This run uses the ASAP7 PDK with modified .lib files. The gates' delay, capacitance and power values were changed, so the results differ from those of the original ASAP7. The other PDK files (.lef, .gds, wire RC) are unchanged.

--- src/rtl/lsu_bus_master_if.sv ---
// lsu_bus_master_if
//   Single-outstanding LSU request/response bus between the CPU-side
//   initiator and the memory/UART responder.
//   master : drives reqValid/addr/wen/wdata/wmask/size, receives rdata/respValid
//   slave  : the responder's view of the same wires
interface lsu_bus_master_if #(
  parameter int ADDR_W = 32,
  parameter int DATA_W = 32
);
  logic                  reqValid;
  logic [ADDR_W-1:0]     addr;
  logic                  wen;
  logic [DATA_W-1:0]     wdata;
  logic [DATA_W/8-1:0]   wmask;
  logic [1:0]            size;
  logic [DATA_W-1:0]     rdata;
  logic                  respValid;

  modport master (
    output reqValid, addr, wen, wdata, wmask, size,
    input  rdata, respValid
  );

  modport slave (
    input  reqValid, addr, wen, wdata, wmask, size,
    output rdata, respValid
  );
endinterface

--- src/rtl/lsu_bus_master.sv ---
// lsu_bus_master
//   CPU-side initiator for the LSU bus. Takes one load/store at a time from
//   execute, issues a single request with lane-aligned data and byte mask,
//   waits for the response and returns loads right-aligned and extended.
//
// Ports
//   clock, reset             : system clock, synchronous active-high reset
//   in_valid/in_ready        : op handshake from execute (in_ready only in IDLE)
//   in_addr/in_wen/in_wdata  : byte address, store flag, right-aligned store data
//   in_size/in_unsigned      : 00 byte, 01 half, 1x word; zero-extend loads
//   out_valid/out_ready      : result handshake to writeback
//   out_rdata/out_err        : extended load data (0 for stores), misalign flag
//   io_lsu                   : LSU bus, master modport
//
// Build option
//   LSU_MISALIGN_CHECK_EN : misaligned half/word ops complete immediately with
//                           out_err = 1 and no bus request. Undefined: out_err
//                           is tied to 0 and misaligned ops are issued as-is.
//
// state  | meaning
// IDLE   | ready for a new op
// REQ    | reqValid strobe, single cycle
// WAIT   | request issued, waiting for respValid
// DONE   | result presented until writeback takes it
module lsu_bus_master #(
  parameter int ADDR_W = 32,
  parameter int DATA_W = 32
) (
  input  logic              clock,
  input  logic              reset,
  input  logic              in_valid,
  output logic              in_ready,
  input  logic [ADDR_W-1:0] in_addr,
  input  logic              in_wen,
  input  logic [DATA_W-1:0] in_wdata,
  input  logic [1:0]        in_size,
  input  logic              in_unsigned,
  output logic              out_valid,
  input  logic              out_ready,
  output logic [DATA_W-1:0] out_rdata,
  output logic              out_err,
  lsu_bus_master_if.master  io_lsu
);

  typedef enum logic [1:0] {
    S_IDLE = 2'd0,
    S_REQ  = 2'd1,
    S_WAIT = 2'd2,
    S_DONE = 2'd3
  } state_t;

  state_t              r_state;
  state_t              w_state_nxt;
  logic [ADDR_W-1:0]   r_addr;
  logic                r_wen;
  logic [DATA_W-1:0]   r_wdata;
  logic [3:0]          r_wmask;
  logic [1:0]          r_size;
  logic                r_unsigned;
  logic [DATA_W-1:0]   r_rdata;

  logic                w_accept;
  logic                w_misalign;
  logic [3:0]          w_mask_base;
  logic [DATA_W-1:0]   w_shift;
  logic [DATA_W-1:0]   w_result;

  assign w_accept = (r_state == S_IDLE) && in_valid;

`ifdef LSU_MISALIGN_CHECK_EN
  logic r_err;

  // size 11 is treated as a word, so in_size[1] covers both word encodings
  assign w_misalign = ((in_size == 2'b01) && in_addr[0]) ||
                      (in_size[1] && (in_addr[1:0] != 2'b00));

  always_ff @(posedge clock) begin
    if (reset) begin
      r_err <= 1'b0;
    end else if (w_accept) begin
      r_err <= w_misalign;
    end else if ((r_state == S_DONE) && out_ready) begin
      r_err <= 1'b0;
    end
  end

  assign out_err = r_err;
`else
  assign w_misalign = 1'b0;
  assign out_err    = 1'b0;
`endif

  always_ff @(posedge clock) begin
    if (reset) begin
      r_state <= S_IDLE;
    end else begin
      r_state <= w_state_nxt;
    end
  end

  always_comb begin
    w_state_nxt     = r_state;
    in_ready        = 1'b0;
    out_valid       = 1'b0;
    io_lsu.reqValid = 1'b0;
    unique case (r_state)
      S_IDLE: begin
        in_ready = 1'b1;
        if (in_valid) begin
          w_state_nxt = w_misalign ? S_DONE : S_REQ;
        end
      end
      S_REQ: begin
        io_lsu.reqValid = 1'b1;
        w_state_nxt     = S_WAIT;
      end
      S_WAIT: begin
        if (io_lsu.respValid) begin
          w_state_nxt = S_DONE;
        end
      end
      S_DONE: begin
        out_valid = 1'b1;
        if (out_ready) begin
          w_state_nxt = S_IDLE;
        end
      end
      default: w_state_nxt = S_IDLE;
    endcase
  end

  always_comb begin
    w_mask_base = 4'b1111;
    case (in_size)
      2'b00:   w_mask_base = 4'b0001;
      2'b01:   w_mask_base = 4'b0011;
      default: w_mask_base = 4'b1111;
    endcase
  end

  // Response lanes are moved down to bit 0 before extension; lanes shifted
  // past byte 3 come in as zero.
  always_comb begin
    w_shift  = io_lsu.rdata >> {r_addr[1:0], 3'b000};
    w_result = '0;
    if (!r_wen) begin
      case (r_size)
        2'b00:   w_result = r_unsigned ? {{(DATA_W-8){1'b0}}, w_shift[7:0]}
                                       : {{(DATA_W-8){w_shift[7]}}, w_shift[7:0]};
        2'b01:   w_result = r_unsigned ? {{(DATA_W-16){1'b0}}, w_shift[15:0]}
                                       : {{(DATA_W-16){w_shift[15]}}, w_shift[15:0]};
        default: w_result = w_shift;
      endcase
    end
  end

  always_ff @(posedge clock) begin
    if (reset) begin
      r_addr     <= '0;
      r_wen      <= 1'b0;
      r_wdata    <= '0;
      r_wmask    <= 4'b0000;
      r_size     <= 2'b00;
      r_unsigned <= 1'b0;
      r_rdata    <= '0;
    end else begin
      if (w_accept) begin
        r_addr     <= in_addr;
        r_wen      <= in_wen;
        r_size     <= in_size;
        r_unsigned <= in_unsigned;
        r_wdata    <= in_wdata << {in_addr[1:0], 3'b000};
        r_wmask    <= w_mask_base << in_addr[1:0];
        r_rdata    <= '0;
      end
      if ((r_state == S_WAIT) && io_lsu.respValid) begin
        r_rdata <= w_result;
      end
    end
  end

  assign io_lsu.addr  = r_addr;
  assign io_lsu.wen   = r_wen;
  assign io_lsu.wdata = r_wdata;
  assign io_lsu.wmask = r_wmask;
  assign io_lsu.size  = r_size;
  assign out_rdata    = r_rdata;

endmodule
--- src/flat_wrapper.sv ---
// flat-port wrapper written by rule: the top's interface ports become plain ports
module lsu_bus_master_flat 
#(
  parameter int ADDR_W = 32,
  parameter int DATA_W = 32
)
  (clock, reset, in_valid, in_ready, in_addr, in_wen, in_wdata, in_size, in_unsigned, out_valid, out_ready, out_rdata, out_err, io_lsu_reqValid, io_lsu_addr, io_lsu_wen, io_lsu_wdata, io_lsu_wmask, io_lsu_size, io_lsu_rdata, io_lsu_respValid);
  lsu_bus_master_if #(.ADDR_W(ADDR_W), .DATA_W(DATA_W)) io_lsu_i ();
  input  logic clock;
  input  logic reset;
  input  logic in_valid;
  output logic in_ready;
  input  logic [ADDR_W-1:0] in_addr;
  input  logic in_wen;
  input  logic [DATA_W-1:0] in_wdata;
  input  logic [1:0] in_size;
  input  logic in_unsigned;
  output logic out_valid;
  input  logic out_ready;
  output logic [DATA_W-1:0] out_rdata;
  output logic out_err;
  output wire logic [$bits(io_lsu_i.reqValid)-1:0] io_lsu_reqValid;
  output wire logic [$bits(io_lsu_i.addr)-1:0] io_lsu_addr;
  output wire logic [$bits(io_lsu_i.wen)-1:0] io_lsu_wen;
  output wire logic [$bits(io_lsu_i.wdata)-1:0] io_lsu_wdata;
  output wire logic [$bits(io_lsu_i.wmask)-1:0] io_lsu_wmask;
  output wire logic [$bits(io_lsu_i.size)-1:0] io_lsu_size;
  input wire logic [$bits(io_lsu_i.rdata)-1:0] io_lsu_rdata;
  input wire logic [$bits(io_lsu_i.respValid)-1:0] io_lsu_respValid;
  assign io_lsu_reqValid = io_lsu_i.reqValid;
  assign io_lsu_addr = io_lsu_i.addr;
  assign io_lsu_wen = io_lsu_i.wen;
  assign io_lsu_wdata = io_lsu_i.wdata;
  assign io_lsu_wmask = io_lsu_i.wmask;
  assign io_lsu_size = io_lsu_i.size;
  assign io_lsu_i.rdata = io_lsu_rdata;
  assign io_lsu_i.respValid = io_lsu_respValid;
  lsu_bus_master #(.ADDR_W(ADDR_W), .DATA_W(DATA_W)) u_core (.clock(clock), .reset(reset), .in_valid(in_valid), .in_ready(in_ready), .in_addr(in_addr), .in_wen(in_wen), .in_wdata(in_wdata), .in_size(in_size), .in_unsigned(in_unsigned), .out_valid(out_valid), .out_ready(out_ready), .out_rdata(out_rdata), .out_err(out_err), .io_lsu(io_lsu_i));
endmodule
--- config.mk ---
export PLATFORM = asap7
export DESIGN_NAME = lsu_bus_master_flat
export DESIGN_NICKNAME = d
export VERILOG_FILES = /design/src/rtl/lsu_bus_master_if.sv /design/src/rtl/lsu_bus_master.sv /design/src/flat_wrapper.sv
export SDC_FILE = /design/constraint.sdc
export NUM_CORES = 1
export LEC_CHECK = 0
export BC_NLDM_LIB_FILES = /design/modified/asap7sc7p5t_AO_RVT_FF_nldm_211120.lib /design/modified/asap7sc7p5t_INVBUF_RVT_FF_nldm_220122.lib /design/modified/asap7sc7p5t_OA_RVT_FF_nldm_211120.lib /design/modified/asap7sc7p5t_SIMPLE_RVT_FF_nldm_211120.lib /design/modified/asap7sc7p5t_SEQ_RVT_FF_nldm_220123.lib
export BUFFER_PORTS_ARGS = -buffer_cell BUFx3_ASAP7_75t_R
export CORE_MARGIN = 0.5
export CORE_UTILIZATION = 47
export CORNER = BC
export CTS_BUF_LIST = BUFx16f_ASAP7_75t_R
export CTS_CLUSTER_SIZE = 12
export DETAILED_ROUTE_END_ITERATION = 10
export PLACE_DENSITY = 0.75
export SLEW_MARGIN = 20
export SYNTH_ARGS = -nofsm -noshare
export SYNTH_HDL_FRONTEND = slang
export SYNTH_SLANG_ARGS = --single-unit
--- constraint.sdc ---
# times in ps, capacitances in fF
create_clock -name clock -period 180 [get_ports clock]
set_clock_uncertainty 20 [all_clocks]
set_input_delay 9 -clock clock [delete_from_list [all_inputs] [get_ports clock]]
set_output_delay 9 -clock clock [all_outputs]
set_load 2 [all_outputs]
--- asap7_excerpts/config.mk ---
# From asap7/config.mk (excerpt)
# The design's config.mk overrides what is set with ?=.
export DONT_USE_CELLS          = *x1p*_ASAP7* *xp*_ASAP7*
export DONT_USE_CELLS          += SDF* ICG*
export MIN_ROUTING_LAYER       ?= M2
export MIN_CLK_ROUTING_LAYER   ?= M4
export MAX_ROUTING_LAYER       ?= M7
--- asap7_excerpts/tech.lef ---
# From asap7/lef/asap7_tech_1x_201209.lef (excerpt)
LAYER M2
  TYPE ROUTING ;
  DIRECTION HORIZONTAL ;
  WIDTH 0.018 ;
  PITCH 0.045 0.036 ;
END M2
LAYER M3
  TYPE ROUTING ;
  DIRECTION VERTICAL ;
  PITCH 0.036 ;
  WIDTH 0.018 ;
END M3
LAYER M4
  TYPE ROUTING ;
  DIRECTION HORIZONTAL ;
  PITCH 0.048 ;
  WIDTH 0.024 ;
END M4
LAYER M5
  TYPE ROUTING ;
  DIRECTION VERTICAL ;
  PITCH 0.048 ;
  WIDTH 0.024 ;
END M5
LAYER M6
  TYPE ROUTING ;
  DIRECTION HORIZONTAL ;
  PITCH 0.064 ;
  WIDTH 0.032 ;
END M6
LAYER M7
  TYPE ROUTING ;
  DIRECTION VERTICAL ;
  PITCH 0.064 ;
  WIDTH 0.032 ;
  TYPE ROUTING ;
  DIRECTION VERTICAL ;
END M7
# From asap7/lef/asap7sc7p5t_28_R_1x_220121a.lef (excerpt)
SITE asap7sc7p5t
  CLASS CORE ;
  SIZE 0.054 BY 0.270 ;
END asap7sc7p5t
--- asap7_excerpts/setRC.tcl ---
# From asap7/setRC.tcl (excerpt)
# Resistance in kohm and capacitance in fF, per um of wire. Final timing uses extracted values instead.
set_layer_rc -layer M2 -resistance 4.62311E-02 -capacitance 1.84542E-01
set_layer_rc -layer M3 -resistance 3.63251E-02 -capacitance 1.53955E-01
set_layer_rc -layer M4 -resistance 2.03083E-02 -capacitance 1.89434E-01
set_layer_rc -layer M5 -resistance 1.93005E-02 -capacitance 1.71593E-01
set_layer_rc -layer M6 -resistance 1.18619E-02 -capacitance 1.76146E-01
set_layer_rc -layer M7 -resistance 1.25311E-02 -capacitance 1.47030E-01
set_wire_rc -signal -resistance 3.23151E-02 -capacitance 1.73323E-01
set_wire_rc -clock -resistance 5.13971E-02 -capacitance 1.44549E-01
--- asap7_excerpts/modified/cells.lib ---
/* Modified .lib (not the original ASAP7 values) */
/* An excerpt, not the whole library; the values are the modified ones that the flow read. Cells:
   for some kinds of gate, the type with the most total area after synthesis (run 1). It also covers
   part of the worst setup path after layout (run 1). Some of that path's arcs have their delay
   table, with only the index points near the path's slews and loads. Of an arc's conditions, only
   those that set its delay on the path are kept. Further tables are examples, with their first few
   index points only. Units and nominal conditions, the same in each file, are given once.
   Everything else is left out. */
/* /design/modified/asap7sc7p5t_AO_RVT_FF_nldm_211120.lib (modified) */
library (asap7sc7p5t_AO_RVT_FF_nldm_211120) {
  delay_model : table_lookup;
  capacitive_load_unit (1,ff);
  leakage_power_unit : "1pW";
  time_unit : "1ps";
  voltage_unit : "1V";
  input_threshold_pct_fall : 50;
  input_threshold_pct_rise : 50;
  nom_voltage : 0.77;
  output_threshold_pct_fall : 50;
  output_threshold_pct_rise : 50;
  slew_lower_threshold_pct_fall : 10;
  slew_lower_threshold_pct_rise : 10;
  slew_upper_threshold_pct_fall : 90;
  slew_upper_threshold_pct_rise : 90;
  lu_table_template (delay_template_7x7_x1) {
    variable_1 : input_net_transition;
    variable_2 : total_output_net_capacitance;
  }
  cell (AO22x1_ASAP7_75t_R) {
    area : 0.13122;
    pin (Y) {
      direction : output;
      function : "(A1 * A2) + (B1 * B2)";
      timing () {
        related_pin : "A2";
        timing_sense : positive_unate;
        timing_type : combinational;
        when : "(A1 * !B1 * !B2)";
        cell_rise (delay_template_7x7_x1) {
          index_1 ("20, 40, 80");
          index_2 ("0.72, 1.44");
          values ( \
            "15.233, 17.0435", \
            "18.3742, 20.2012", \
            "22.493, 24.3784" \
          );
        }
      }
    }
    pin (A1) {
      direction : input;
      capacitance : 0.332097;
    }
    pin (A2) {
      direction : input;
      capacitance : 0.360874;
    }
    pin (B1) {
      direction : input;
      capacitance : 0.351589;
    }
    pin (B2) {
      direction : input;
      capacitance : 0.372903;
    }
  }
  cell (AOI211x1_ASAP7_75t_R) {
    area : 0.17496;
    leakage_power () {
      value : 37.0556;
    }
    pin (Y) {
      direction : output;
      function : "(!A1 * !B * !C) + (!A2 * !B * !C)";
    }
    pin (A1) {
      direction : input;
      capacitance : 0.732616;
    }
    pin (A2) {
      direction : input;
      capacitance : 0.7976;
    }
    pin (B) {
      direction : input;
      capacitance : 0.780058;
    }
    pin (C) {
      direction : input;
      capacitance : 0.847744;
    }
  }
}
/* /design/modified/asap7sc7p5t_INVBUF_RVT_FF_nldm_220122.lib (modified) */
library (asap7sc7p5t_INVBUF_RVT_FF_nldm_211120) {
  lu_table_template (delay_template_7x7_x1) {
    variable_1 : input_net_transition;
    variable_2 : total_output_net_capacitance;
  }
  power_lut_template (power_template_7x7_x1) {
    variable_1 : input_transition_time;
    variable_2 : total_output_net_capacitance;
  }
  cell (BUFx2_ASAP7_75t_R) {
    area : 0.0729;
    leakage_power () {
      value : 69.5829;
    }
    pin (Y) {
      direction : output;
      function : "A";
    }
    pin (A) {
      direction : input;
      capacitance : 0.600124;
    }
  }
  cell (BUFx3_ASAP7_75t_R) {
    area : 0.08748;
    pin (Y) {
      direction : output;
      function : "A";
      timing () {
        related_pin : "A";
        timing_sense : positive_unate;
        timing_type : combinational;
        cell_fall (delay_template_7x7_x1) {
          index_1 ("20, 40");
          index_2 ("1.44, 2.88");
          values ( \
            "15.6924, 17.1876", \
            "19.9549, 21.57" \
          );
        }
      }
    }
    pin (A) {
      direction : input;
      capacitance : 0.721254;
    }
  }
  cell (INVx1_ASAP7_75t_R) {
    area : 0.04374;
    leakage_power () {
      value : 28.3761;
    }
    pin (Y) {
      direction : output;
      function : "!A";
      timing () {
        related_pin : "A";
        timing_sense : negative_unate;
        timing_type : combinational;
        cell_rise (delay_template_7x7_x1) {
          index_1 ("5, 10");
          index_2 ("0.72, 1.44");
          values ( \
            "3.34624, 4.6186", \
            "4.2985, 5.70207" \
          );
        }
      }
      internal_power () {
        related_pin : "A";
        rise_power (power_template_7x7_x1) {
          index_1 ("5, 10");
          index_2 ("0.72, 1.44");
          values ( \
            "0.276322, 0.284586", \
            "0.26605, 0.271024" \
          );
        }
      }
    }
    pin (A) {
      direction : input;
      capacitance : 0.608507;
    }
  }
}
/* /design/modified/asap7sc7p5t_OA_RVT_FF_nldm_211120.lib (modified) */
library (asap7sc7p5t_OA_RVT_FF_nldm_211120) {
  lu_table_template (delay_template_7x7_x1) {
    variable_1 : input_net_transition;
    variable_2 : total_output_net_capacitance;
  }
  power_lut_template (power_template_7x7_x1) {
    variable_1 : input_transition_time;
    variable_2 : total_output_net_capacitance;
  }
  cell (OA211x2_ASAP7_75t_R) {
    area : 0.11664;
    leakage_power () {
      value : 93.3895;
    }
    pin (Y) {
      direction : output;
      function : "(A1 * B * C) + (A2 * B * C)";
      timing () {
        related_pin : "A1";
        timing_sense : positive_unate;
        timing_type : combinational;
        cell_rise (delay_template_7x7_x1) {
          index_1 ("5, 10, 20");
          index_2 ("1.44, 2.88");
          values ( \
            "17.2295, 19.7967", \
            "18.493, 20.9751", \
            "20.9258, 23.4681" \
          );
        }
      }
      internal_power () {
        related_pin : "C";
        when : "(!A1 * A2 * B)";
        rise_power (power_template_7x7_x1) {
          index_1 ("5, 10, 20");
          index_2 ("1.44, 2.88, 5.76");
          values ( \
            "0.420856, 0.431858, 0.448791", \
            "0.416953, 0.427582, 0.444662", \
            "0.412109, 0.421089, 0.426326" \
          );
        }
      }
    }
    pin (A1) {
      direction : input;
      capacitance : 0.589871;
    }
    pin (A2) {
      direction : input;
      capacitance : 0.621757;
    }
    pin (B) {
      direction : input;
      capacitance : 0.476349;
    }
    pin (C) {
      direction : input;
      capacitance : 0.487514;
    }
  }
}
/* /design/modified/asap7sc7p5t_SIMPLE_RVT_FF_nldm_211120.lib (modified) */
library (asap7sc7p5t_SIMPLE_RVT_FF_nldm_250407) {
  lu_table_template (delay_template_7x7) {
    variable_1 : input_net_transition;
    variable_2 : total_output_net_capacitance;
  }
  cell (AND2x2_ASAP7_75t_R) {
    area : 0.08748;
    cell_leakage_power : 67.6282;
    leakage_power () {
      value : 67.6282;
    }
    pin (Y) {
      direction : output;
      function : "(A * B)";
    }
    pin (A) {
      direction : input;
      capacitance : 0.531595;
    }
    pin (B) {
      direction : input;
      capacitance : 0.54239;
    }
  }
  cell (AND2x4_ASAP7_75t_R) {
    area : 0.1458;
    pin (Y) {
      direction : output;
      function : "(A * B)";
      timing () {
        related_pin : "B";
        timing_sense : positive_unate;
        timing_type : combinational;
        cell_fall (delay_template_7x7) {
          index_1 ("5, 10, 20");
          index_2 ("2.88, 5.76");
          values ( \
            "10.0573, 11.7229", \
            "11.2943, 12.9572", \
            "13.639, 15.3017" \
          );
        }
      }
    }
    pin (A) {
      direction : input;
      capacitance : 1.06059;
    }
    pin (B) {
      direction : input;
      capacitance : 1.02206;
    }
  }
  cell (NAND2x1_ASAP7_75t_R) {
    area : 0.08748;
    cell_leakage_power : 55.4973;
    leakage_power () {
      value : 55.4973;
    }
    pin (Y) {
      direction : output;
      function : "(!A) + (!B)";
    }
    pin (A) {
      direction : input;
      capacitance : 1.06819;
    }
    pin (B) {
      direction : input;
      capacitance : 1.06974;
    }
  }
  cell (NAND2x2_ASAP7_75t_R) {
    area : 0.1458;
    pin (Y) {
      direction : output;
      function : "(!A) + (!B)";
      timing () {
        related_pin : "A";
        timing_sense : negative_unate;
        timing_type : combinational;
        cell_rise (delay_template_7x7) {
          index_1 ("5, 10");
          index_2 ("2.88, 5.76, 11.52");
          values ( \
            "9.71987, 13.6363, 21.3366", \
            "11.3785, 15.3199, 23.0438" \
          );
        }
      }
    }
    pin (A) {
      direction : input;
      capacitance : 2.0781;
    }
    pin (B) {
      direction : input;
      capacitance : 2.19954;
    }
  }
  cell (NOR2x1_ASAP7_75t_R) {
    area : 0.08748;
    cell_leakage_power : 34.8634;
    leakage_power () {
      value : 34.8634;
    }
    pin (Y) {
      direction : output;
      function : "(!A * !B)";
      timing () {
        related_pin : "A";
        timing_sense : negative_unate;
        timing_type : combinational;
        cell_rise (delay_template_7x7) {
          index_1 ("5, 10, 20");
          index_2 ("0.72, 1.44, 2.88");
          values ( \
            "7.20765, 9.21438, 13.1393", \
            "8.5023, 10.5731, 14.5176", \
            "10.1702, 12.6392, 17.0222" \
          );
        }
      }
    }
    pin (A) {
      direction : input;
      capacitance : 1.25286;
    }
    pin (B) {
      direction : input;
      capacitance : 1.26982;
    }
  }
  cell (OR2x2_ASAP7_75t_R) {
    area : 0.08748;
    cell_leakage_power : 57.6715;
    leakage_power () {
      value : 57.6715;
    }
    pin (Y) {
      direction : output;
      function : "(A) + (B)";
      timing () {
        related_pin : "A";
        timing_sense : positive_unate;
        timing_type : combinational;
        cell_rise (delay_template_7x7) {
          index_1 ("5, 10, 20");
          index_2 ("1.44, 2.88");
          values ( \
            "14.2837, 16.639", \
            "15.8444, 18.1936", \
            "18.7859, 21.135" \
          );
        }
      }
    }
    pin (A) {
      direction : input;
      capacitance : 0.597084;
    }
    pin (B) {
      direction : input;
      capacitance : 0.594924;
    }
  }
  cell (TIELOx1_ASAP7_75t_R) {
    area : 0.04374;
    cell_leakage_power : 1.39527;
    leakage_power () {
      value : 1.39527;
    }
    pin (L) {
      direction : output;
      function : "0";
    }
  }
}
/* /design/modified/asap7sc7p5t_SEQ_RVT_FF_nldm_220123.lib (modified) */
library (asap7sc7p5t_SEQ_RVT_FF_nldm_220123) {
  lu_table_template (delay_template_7x7) {
    variable_1 : input_net_transition;
    variable_2 : total_output_net_capacitance;
  }
  power_lut_template (passive_power_template_7x1) {
    variable_1 : input_transition_time;
  }
  cell (DFFHQNx1_ASAP7_75t_R) {
    area : 0.2916;
    leakage_power () {
      value : 135.628;
    }
    pin (QN) {
      direction : output;
      function : "IQN";
      timing () {
        related_pin : "CLK";
        timing_sense : non_unate;
        timing_type : rising_edge;
        cell_fall (delay_template_7x7) {
          index_1 ("5, 10");
          index_2 ("1.44, 2.88");
          values ( \
            "37.5785, 43.6438", \
            "39.183, 45.2497" \
          );
        }
      }
    }
    pin (CLK) {
      direction : input;
      capacitance : 0.495909;
      internal_power () {
        when : "(!D * !QN)";
        fall_power (passive_power_template_7x1) {
          index_1 ("5, 10");
          values ( \
            "1.09491, 1.08607" \
          );
        }
      }
    }
    pin (D) {
      direction : input;
      capacitance : 0.590282;
    }
    ff (IQN,IQNN) {
      clocked_on : "CLK";
      next_state : "!D";
    }
  }
}
# results with the modified .lib
Word-level counts from Yosys, hierarchy flattened
Cells that the tools add are included.
{"block": "word_totals", "reg_bits": 106, "latchBits": 0, "mem_bits_rw": 0, "romBits": 0, "inputBits": 105, "out_inout_bits": 107, "word_cells": 40, "mem_count": 0}
{"block": "classes", "addsub": 0, "n_mul": 0, "n_div": 0, "n_lt_le_gt_ge": 0, "eq_ne": 8, "shifts": 3, "mux": 14, "bitwise_logic": 0, "reduce_logical": 7}
{"cell": "$mux W32", "n": 5}
{"cell": "$pmux W32 S2", "n": 1}
{"cell": "$shl A32 B5 Y32", "n": 1}
{"cell": "$shr A32 B5 Y32", "n": 1}
{"cell": "$pmux W2 S4", "n": 1}
{"cell": "$pmux W4 S2", "n": 1}
{"cell": "$eq A2 B1 Y1 const B", "n": 3}
{"cell": "$logic_not A2 Y1", "n": 3}
{"cell": "$mux W2", "n": 3}
{"cell": "$ne A2 B2 Y1 const B", "n": 3}
{"cell": "$eq A2 B2 Y1 const B", "n": 2}
{"cell": "$shl A4 B2 Y4", "n": 1}
{"cell": "$mux W1", "n": 3}
{"cell": "$reduce_and A3 Y1", "n": 1}
{"cell": "$logic_and A1 B1 Y1", "n": 2}
{"cell": "$reduce_bool A2 Y1", "n": 1}

Longest topological paths before layout
Gate-level depths: netlist (run 1).
{"block": "depth", "ltp_word": 5, "ltp_mapped": 7, "ltp_nobuf": 5}

Worst setup path before layout (run 1)
No wires, ideal clock.
{"block": "synth_path", "kind": "flip-flop to flip-flop", "startpoint": "reg u_core.r_state[1]", "endpoint": "reg u_core.r_rdata[11] (netlist: u_core.out_rdata[11])", "setup_time_ps": 15.6, "arrival_time_ps": 150.4, "slack_ps": -6.0, "stages_incl_launch_ff": 8, "period_less_slack_ps": 186.0, "cell_sequence": "DFFHQNx1 AND2x2 AO21x1 BUFx3 NAND2x2 BUFx3 AO32x1 BUFx2"}
{"block": "synth_between", "elab_chain_cells": 3, "word_cells_on_any_way": 6}
{"item": "from (decl)", "line_no": "lsu_bus_master.sv:52", "source": "state_t r_state;"}
{"item": "from (signal assigned)", "line_no": "lsu_bus_master.sv:97", "source": "r_state <= w_state_nxt;"}
{"item": "$eq A2 B2 Y1 or $logic_not A2 Y1 (tied branches)", "line_no": "lsu_bus_master.sv:176, lsu_bus_master.sv:68"}
{"item": "$logic_and A1 B1 Y1, on equally long branches", "line_no": "lsu_bus_master.sv:176, lsu_bus_master.sv:68"}
{"item": "$mux W32 or $reduce_bool A2 Y1 (tied branches)"}
{"item": "to (signal assigned)", "line_no": "lsu_bus_master.sv:177", "source": "r_rdata <= w_result;"}
{"item": "to (decl)", "line_no": "lsu_bus_master.sv:60", "source": "logic [DATA_W-1:0] r_rdata;"}
Several ways; a longest one is shown, not always the timed one.
A chain may end at the register's enable or synchronous reset.

Worst setup path after layout (run 1)
{"block": "layout_path", "startpoint": "reg u_core.r_state[0]", "endpoint": "reg u_core.r_wdata[7] (netlist: u_core.io_lsu.wdata[7])"}
{"block": "layout_between", "elab_chain_cells": 2}
{"item": "$logic_not A2 Y1", "line_no": "lsu_bus_master.sv:68", "source": "assign w_accept = (r_state == S_IDLE) && in_valid;"}
{"item": "$logic_and A1 B1 Y1", "line_no": "lsu_bus_master.sv:68"}
{"item": "to (signal assigned)", "line_no": "lsu_bus_master.sv:172", "source": "r_wdata <= in_wdata << {in_addr[1:0], 3'b000};"}
{"item": "to (decl)", "line_no": "lsu_bus_master.sv:56", "source": "logic [DATA_W-1:0] r_wdata;"}
No other way between the ends.

The excerpt's cells in the synthesized netlist (run 1)
{"cell_type": "DFFHQNx1", "n": 106, "area_um2": 30.910}
{"cell_type": "OA211x2", "n": 61, "area_um2": 7.115}
{"cell_type": "INVx1", "n": 113, "area_um2": 4.943}
{"cell_type": "AND2x2", "n": 56, "area_um2": 4.899}
{"cell_type": "AOI211x1", "n": 26, "area_um2": 4.549}
{"cell_type": "BUFx2", "n": 46, "area_um2": 3.353}
{"cell_type": "OR2x2", "n": 33, "area_um2": 2.887}
{"cell_type": "NAND2x1", "n": 22, "area_um2": 1.925}
{"cell_type": "NOR2x1", "n": 20, "area_um2": 1.750}
{"cell_type": "AO22x1", "n": 8, "area_um2": 1.050}
{"cell_type": "BUFx3", "n": 9, "area_um2": 0.787}
{"cell_type": "AND2x4", "n": 2, "area_um2": 0.292}
{"cell_type": "NAND2x2", "n": 2, "area_um2": 0.292}
{"cell_type": "TIELOx1", "n": 1, "area_um2": 0.044}
{"cell_type": "types not in the excerpt (16)", "n": 167, "area_um2": 18.196}
{"cell_type": "total", "n": 672, "area_um2": 82.989}

Slew, load and delay along the final worst setup path (run 1)
With extracted wires. A load is pins plus wire; the timer also models wire resistance, so a delay can differ from the table's value at that load.
{"block": "layout_launch", "kind": "flip-flop to flip-flop", "launch_clk_at_ps": 35.7}
{"cell_type": "DFFHQNx1", "pins": "CLK -> QN", "edges": "rise -> fall", "wire_delay_in_ps": 0.0, "input_slew_ps": 9.4, "load_cap_fF": 2.53, "cell_delay_ps": 43.5}
{"cell_type": "BUFx3", "pins": "A -> Y", "edges": "fall -> fall", "wire_delay_in_ps": 0.2, "input_slew_ps": 24.5, "load_cap_fF": 2.33, "cell_delay_ps": 17.5}
{"cell_type": "AND2x4", "pins": "B -> Y", "edges": "fall -> fall", "wire_delay_in_ps": 0.2, "input_slew_ps": 7.4, "load_cap_fF": 2.86, "cell_delay_ps": 10.5}
{"cell_type": "NAND2x2", "pins": "A -> Y", "edges": "fall -> rise", "wire_delay_in_ps": 0.2, "input_slew_ps": 5.9, "load_cap_fF": 6.24, "cell_delay_ps": 14.1}
{"cell_type": "BUFx3", "pins": "A -> Y", "edges": "rise -> rise", "wire_delay_in_ps": 1.0, "input_slew_ps": 24.6, "load_cap_fF": 1.20, "cell_delay_ps": 15.2}
{"cell_type": "BUFx2", "pins": "A -> Y", "edges": "rise -> rise", "wire_delay_in_ps": 0.2, "input_slew_ps": 5.9, "load_cap_fF": 8.11, "cell_delay_ps": 20.6}
{"cell_type": "AO22x1", "pins": "A2 -> Y", "edges": "rise -> rise", "wire_delay_in_ps": 1.0, "input_slew_ps": 26.5, "load_cap_fF": 0.81, "cell_delay_ps": 16.5}
{"cell_type": "AND2x2", "pins": "B -> Y", "edges": "rise -> rise", "wire_delay_in_ps": 0.1, "input_slew_ps": 7.3, "load_cap_fF": 0.62, "cell_delay_ps": 10.3}
{"block": "layout_path_end", "arrival_time_ps": 186.9, "required_time_ps": 186.6, "slack_ps": -0.2}

# results with the modified .lib
==> results of run 1 <==
-- per-layer routing --
| metal | vias up | GRT usage, % |
|---|---|---|
| M2 | 4258 | 28.42 |
| M7 | - | 0 |
| M4 | 150 | 3.885 |
| M6 | 0 | 0 |
| M5 | 0 | 3.984 |
| M1 | 3164 | - |
| M3 | 692 | 29.77 |
-- logic make-up (layout without fill, tap and decap cells) --
kind of cell    after synthesis  in the layout  share of synthesized area [%]
flops                       106            106                          37.25
other cells                   1              1                        0.05271
buf+inv                     176            635                          12.02
compound gates              227            227                          33.33
simple gates                162            162                          17.36
-- critical path, delay by kind of cell (launching register included) --
| family | cells | cell delay, ps |
|---|---|---|
| buf+inv | 3 | 53 |
| flops | 1 | 43 |
| simple gates | 3 | 35 |
| compound gates | 1 | 16 |
-- through the flow --
stage	hold slack, ps	instance area [µm²]	utilization (%)	worst slack (ps)
after floorplan	-11.59	83.14	-	0.5780
after global placement	-1.169	102.1	58.35	1.852
after detailed placement	-0.6253	102.1	58.35	0.1984
after CTS	-16.74	120.2	68.67	1.132
after global routing	-0.1600	125.8	71.90	-2.985
final	0.4572	125.8	71.90	-0.2423
-- flip-flops by register name, summed over array words and instances (netlist names) --
name                 cells
u_core.io_lsu.size       2
u_core.r_unsigned        1
u_core.io_lsu.wen        1
u_core.io_lsu.wmask      4
u_core.io_lsu.addr      32
u_core.out_rdata        32
u_core.r_state           2
u_core.io_lsu.wdata     32
-- what timing repair did --
item                                    CTS  global route
hold buffers                            194            63
resized for setup                         0             7
endpoints found under the setup margin    0            36
endpoints found under the hold margin   105            60
setup buffers                             0             8
-- worst max-delay path by stage --
stage | start | to | slack [ps]
floorplan | u_core.r_state[1] | u_core.out_rdata[11] | 0.6
global placement | u_core.r_state[0] | u_core.out_rdata[7] | 2
detailed placement | u_core.r_state[0] | u_core.out_rdata[10] | 0.2
CTS | u_core.r_state[0] | u_core.out_rdata[30] | 1
global route | u_core.r_state[0] | u_core.io_lsu.wdata[7] | -3
finish | u_core.r_state[0] | u_core.io_lsu.wdata[7] | -0.2
-- layout make-up --
type                            count  area (µm²)  area share, %
Clock buffer                        9       2.887          2.294
Clock inverter                      7       1.035         0.8226
Inverter                          116       5.132          4.078
Multi-Input combinational cell    389       42.08          33.44
Sequential cell                   106       30.92          24.57
Tap cell                           98       2.858          2.271
Tie cell                            1     0.04374        0.03476
Timing Repair Buffer              503       40.88          32.49
-- synth_stat cells (all sizes together) --
library cell / count / share of area (%)
AND3: 7 / 0.74
OA211: 61 / 8.6
INV: 116 / 6.2
NOR2: 20 / 2.1
AO211: 1 / 0.28
BUF: 60 / 5.8
AO32: 7 / 0.98
OA21: 29 / 3.6
AOI22: 16 / 2.8
AO31: 1 / 0.28
TIELO: 1 / 0.053
AO21: 43 / 4.5
AO221: 16 / 2.8
AOI211: 26 / 5.5
OAI22: 2 / 0.35
NAND2: 24 / 2.7
AOI21: 16 / 2.2
OR3: 20 / 2.1
AND2: 58 / 6.3
DFFHQN: 106 / 37
AO22: 8 / 1.3
OR2: 33 / 3.5
OAI21: 1 / 0.14
-- power groups by stage --
| stage | registers (µW) | clock network (µW) | logic [µW] |
|---|---|---|---|
| 6_report | 1500 | 907 | 1080 |
| 5_1_grt | 1500 | 933 | 1110 |
| 4_1_cts | 1500 | 908 | 1020 |
| 3_5_place_dp | 1540 | 0 | 911 |
| 3_3_place_gp | 1540 | 0 | 904 |
| 2_1_floorplan | 1530 | 0 | 695 |
==> key figures, run 1 <==
Status
  – Status: complete, but fails checks
  – Failing checks: setup timing

Clocking
  – Clock sink count: roughly 110
  – Clock Latency Late Sink: around 36 ps
  – CTS root buffer: BUFx16f
  – Worst-path clk slew: around 9.4 ps
  – Max Buffers Root-to-Sink: 2
  – CTS tree: built
  – Num CTS Buffers: 9
  – CTS H-tree depth: 3

Floorplanning
  – I/O pins: approximately 210
  – Area of the core: 175.0 µm²
  – DIE WIDTH: 14.29 µm
  – Initial Util: 47.41%
  – Full die area: 204.1 µm²
  – Rows: 49
  – Die Ht: 14.29 µm

Setup path
  – Critical Path Most Common Cell: BUFx3
  – FF-to-FF End: u_core.io_lsu.wdata[7]
  – Req. time, crit path: around 190 ps
  – CP max-delay cell: DFFHQNx1
  – R2R depth: 7
  – Cell breakdown of the critical path: BUFx3 > AND2x4 > NAND2x2 > BUFx3 > BUFx2 > AO22x1 > AND2x2
  – CP Launch Type: register
  – Crit path kind: reg -> reg
  – Crit-path max FO: 12
  – Max incr delay on CP: 43 ps
  – CP arrival: around 190 ps
  – Reg-to-Reg Start: u_core.r_state[0]
  – FF-to-FF setup slack: -0.2 ps
  – Worst setup EP type: register

Global routing
  – Largest net degree at the start of global routing: 43
  – Number of global-route vias before repair: 7,482
  – Grt ovf: 0
  – Gr usage total: 13.68%
  – First-pass GRT wire length: 3.630 mm

Drt
  – Drt initial violations: 236
  – DR pass1 iterations: 4
  – Vias per cell: 6.724
  – Post-route DRC: 0
  – Post-Route WL: 2.521 mm
  – Via count: 8,264
  – Routed Antenna Nets: 0
  – Top Metal Used: M5
  – WL M2: 791 µm
  – M4 WL: 280 µm
  – Routed WL per cell: 2.051 µm
  – M3 wire len: 1.334 mm

Power and ir drop
  – Total power: 3492 µW
  – Sw power: 804.4 µW
  – Int Pwr: 2688 µW
  – Max IR drop VDD: about 10 mV
  – Comb power frac: 31.0%
  – Clock share of power: 26.0%
  – Power Density: 27,750 nW/µm²
  – Pleak: about 0.066 µW
  – Register share of total power: 43.0%
  – Switch share: 23.03%

Finish
  – Most frequent cells in the layout: BUFx2 (258), BUFx3 (233), INVx1 (114)
  – Nets: 1,231
  – Fillers: 746
  – Most common cell after layout, fill and taps aside: BUFx2
  – Share of cells above drive strength 1: 62.60%
  – Antenna Cells: 0
  – Fin cells: ~1,200
  – Area growth syn-to-layout: 51.63%

Timing
  – Crit share post-route: 100.1%
  – Worst slew pin tran: 91.78 ps
  – Slew Limit Headroom: a little under three quarters
  – Post-layout minimum cycle time: 180.2 ps
  – Hold Violations, Final: 0
  – RSZ-0062 raised after global routing: yes
  – Sum of negative setup slack: -0.2423 ps
  – Setup ws final: -0.2423 ps
  – Final Setup Violations: 1
  – Max Slew Vio Count: 0
  – Achievable clock frequency: 5548 MHz

Synth
  – Cells after Synth: approximately 670
  – Seq/Total Area, Yosys: 37.25%
  – Mapped Nets: 777
  – Mapped cell area: 82.99 µm²
  – Netlist cell types: 30
  – YS warnings: 1
  – Flops & latches, synth: 106
  – Avg Inst Size Synth: approximately 0.12 µm²

Hold path
  – Hold EP: u_core.out_rdata[8]
  – Min-Delay Startpoint: io_lsu_rdata[16]
  – Hold crit path type: in -> reg
  – Hold path depth: 5

Place
  – Detailed Place HPWL: 1.518 mm
  – Port bufs: 210
  – DP Cell Count: 946
  – RD Place Congestion: between 0.6 and 0.7

Job
  – Max Cap Viol: 0
No activity file was read; power rests on OpenSTA's default activity.
==> run 2: changes to the inputs <==
--- a/config.mk
+++ b/config.mk
@@ -6,7 +6,7 @@
 export NUM_CORES = 1
 export LEC_CHECK = 0
 export BC_NLDM_LIB_FILES = /design/modified/asap7sc7p5t_AO_RVT_FF_nldm_211120.lib /design/modified/asap7sc7p5t_INVBUF_RVT_FF_nldm_220122.lib /design/modified/asap7sc7p5t_OA_RVT_FF_nldm_211120.lib /design/modified/asap7sc7p5t_SIMPLE_RVT_FF_nldm_211120.lib /design/modified/asap7sc7p5t_SEQ_RVT_FF_nldm_220123.lib
-export BUFFER_PORTS_ARGS = -buffer_cell BUFx3_ASAP7_75t_R
+export BUFFER_PORTS_ARGS = -buffer_cell BUFx2_ASAP7_75t_R
 export CORE_MARGIN = 0.5
 export CORE_UTILIZATION = 47
 export CORNER = BC
# results with the modified .lib
==> run 2 against run 1 <==
Net effect: the flow finishes with violations (hold timing); combinational power about the same; sequential cell count stayed put; routed wire length fell by 3.5%; total power is 0.23% lower.
==> key figures, run 2 (same netlist as run 1, synthesis figures left out) <==
Global routing
  – First-pass GRT wire length: 3.537 mm (-2.6%)
  – Largest net degree at the start of global routing: 43 (unchanged)
  – Grt ovf: 0 (unchanged)
  – Number of global-route vias before repair: 7,496 (+0.19%)
  – Gr usage total: 13.30% (-0.38 points)

Hold path
  – Min-Delay Startpoint: io_lsu_rdata[7]
  – Hold crit path type: in -> reg
  – Hold path depth: 6 (+1)
  – Hold EP: u_core.out_rdata[7]

Clocking
  – CTS root buffer: BUFx16f
  – Max Buffers Root-to-Sink: 2 (unchanged)
  – CTS tree: built
  – Clock Latency Late Sink: 38 ps (+2 ps)
  – Clock sink count: 106 (unchanged)
  – Worst-path clk slew: 10 ps (about the same)
  – Num CTS Buffers: 9 (unchanged)
  – CTS H-tree depth: 3 (unchanged)

Place
  – RD Place Congestion: 0.6081 (-1.4%)
  – Detailed Place HPWL: 1.457 mm (-4.0%)
  – Port bufs: 210 (unchanged)
  – DP Cell Count: 947 (+0.11%)
  – Pre-CTS WS: -3.498 ps (-3.696 ps)

Drt
  – Via count: 8,147 (-1.4%)
  – Routed WL per cell: 1.995 µm (-2.7%)
  – Vias per cell: 6.683 (-0.61%)
  – Drt initial violations: 216 (-8.5%)
  – Post-Route WL: 2.432 mm (-3.5%)
  – Routed Antenna Nets: 0 (unchanged)
  – Post-route DRC: 0 (unchanged)
  – DR pass1 iterations: 4 (unchanged)

Status
  – Failing checks: hold timing
  – Status: complete, but fails checks

Job
  – Max Cap Viol: 0 (unchanged)

Timing
  – Hold Violations, Final: 2 (+2)
  – Worst slew pin tran: 106.3 ps (+14.48 ps)
  – Setup ws final: 0.9619 ps (+1.204 ps)
  – Crit share post-route: 99.47% (-0.67 points)
  – Post-layout minimum cycle time: 179.0 ps (-1.204 ps)
  – Max Slew Vio Count: 0 (unchanged)
  – Achievable clock frequency: 5585 MHz (+0.67%)
  – Final Setup Violations: 0 (-1)
  – Worst hold slack: -0.4584 ps (-0.9156 ps)
  – Slew Limit Headroom: 66.79% (-4.5 points)

Floorplanning
  – I/O pins: 212 (unchanged)
  – Area of the core: 175.0 µm² (unchanged)
  – Rows: 49 (unchanged)
  – Die Ht: 14.29 µm (unchanged)
  – Full die area: 204.1 µm² (unchanged)
  – Initial Util: 47.41% (unchanged)
  – DIE WIDTH: 14.29 µm (unchanged)

Finish
  – Antenna Cells: 0 (unchanged)
  – Final core occ: 70.15% (-1.7 points)
  – Most common cell after layout, fill and taps aside: BUFx2
  – Fin cells: 1,219 (-0.81%)
  – Area growth syn-to-layout: 47.96%
  – Most frequent cells in the layout: BUFx2 (462), INVx1 (113), DFFHQNx1 (104)
  – Share of cells above drive strength 1: 62.53% (-0.066 points)
  – Nets: 1,221 (-0.81%)

Power and ir drop
  – Max IR drop VDD: 9.845 mV (-5.9%)
  – Power Density: 28,380 nW/µm² (+2.2%)
  – Pleak: 0.06170 µW (-6.6%)

Setup path
  – FF-to-FF setup slack: 1 ps (about the same)
  – Req. time, crit path: 188 ps (about the same)
  – Crit path kind: reg -> reg
  – Crit-path max FO: 42 (+30)
  – Worst setup EP type: register
  – CP arrival: 187 ps (about the same)
  – Reg-to-Reg Start: u_core.r_state[1]
  – CP Launch Type: register
  – FF-to-FF End: u_core.io_lsu.addr[13]
  – R2R depth: 5 (-2)
==> run 2: cell type report <==
| class | count | area (µm²) |
|---|---|---|
| repair buffers | 492 | 37.15 |
| clock inverters | 7 | 1.356 |
| flip-flops and latches | 106 | 30.94 |
| fillers | 797 | 52.24 |
| tie cells | 1 | 0.04374 |
| clock buffers | 9 | 2.887 |
| inverters | 116 | 5.132 |
| well taps | 98 | 2.858 |
| multi-input cells | 390 | 42.43 |
==> run 2: worst max-delay path by stage <==
stage	startpoint	end	slack, ps
final	u_core.r_state[1]	u_core.io_lsu.addr[13]	1
after global routing	u_core.r_state[1]	u_core.out_rdata[30]	-0.5
after CTS	u_core.r_state[0]	u_core.io_lsu.addr[18]	2
after detailed placement	u_core.r_state[0]	u_core.out_rdata[9]	-3
after global placement	u_core.r_state[0]	u_core.out_rdata[12]	-2
after floorplan	u_core.r_state[1]	u_core.out_rdata[11]	0.6
==> run 2: critical path, stage by stage (launching register included) <==
cell,delay (ps)
DFFHQNx2,54
AND2x4,17
NAND2x2,12
BUFx12f,17
OA211x2,24
BUFx2,12
==> run 2: metrics by stage <==
stage               hold WS, ps  TNS, ps  instance area [µm²]  total power [µW]
detailed placement       0.1701   -20.51                99.33              2407
finish                  -0.4584        0                122.8              3484
global route             0.4384  -0.5434                122.8              3543
floorplan                -11.59        0                83.14              2228
global placement         0.3733   -9.688                99.33              2404
CTS                      -16.72        0                117.7              3420
==> run 2: power by group <==
part	internal [µW]	switching, µW
Sequential	1470	27.9
Clock	541	391
Combinational	653	397
==> run 2: metal layers <==
layer	routed length [µm]	part of all wire, %	track usage, %
M5	105	4.3	4.622
M6	1	0.041	0
M4	247	10	3.713
M2	806	33	27.84
M3	1272	52	28.22
M7	0	0	0
==> run 2: repair_timing <==
item | CTS | global route
cloned | 0 | 1
endpoints found under the hold margin | 104 | 46
pin swaps | 0 | 1
hold buffers | 193 | 59
setup endpoints to repair | 6 | 37
setup buffers | 0 | 3
resized for setup | 1 | 6
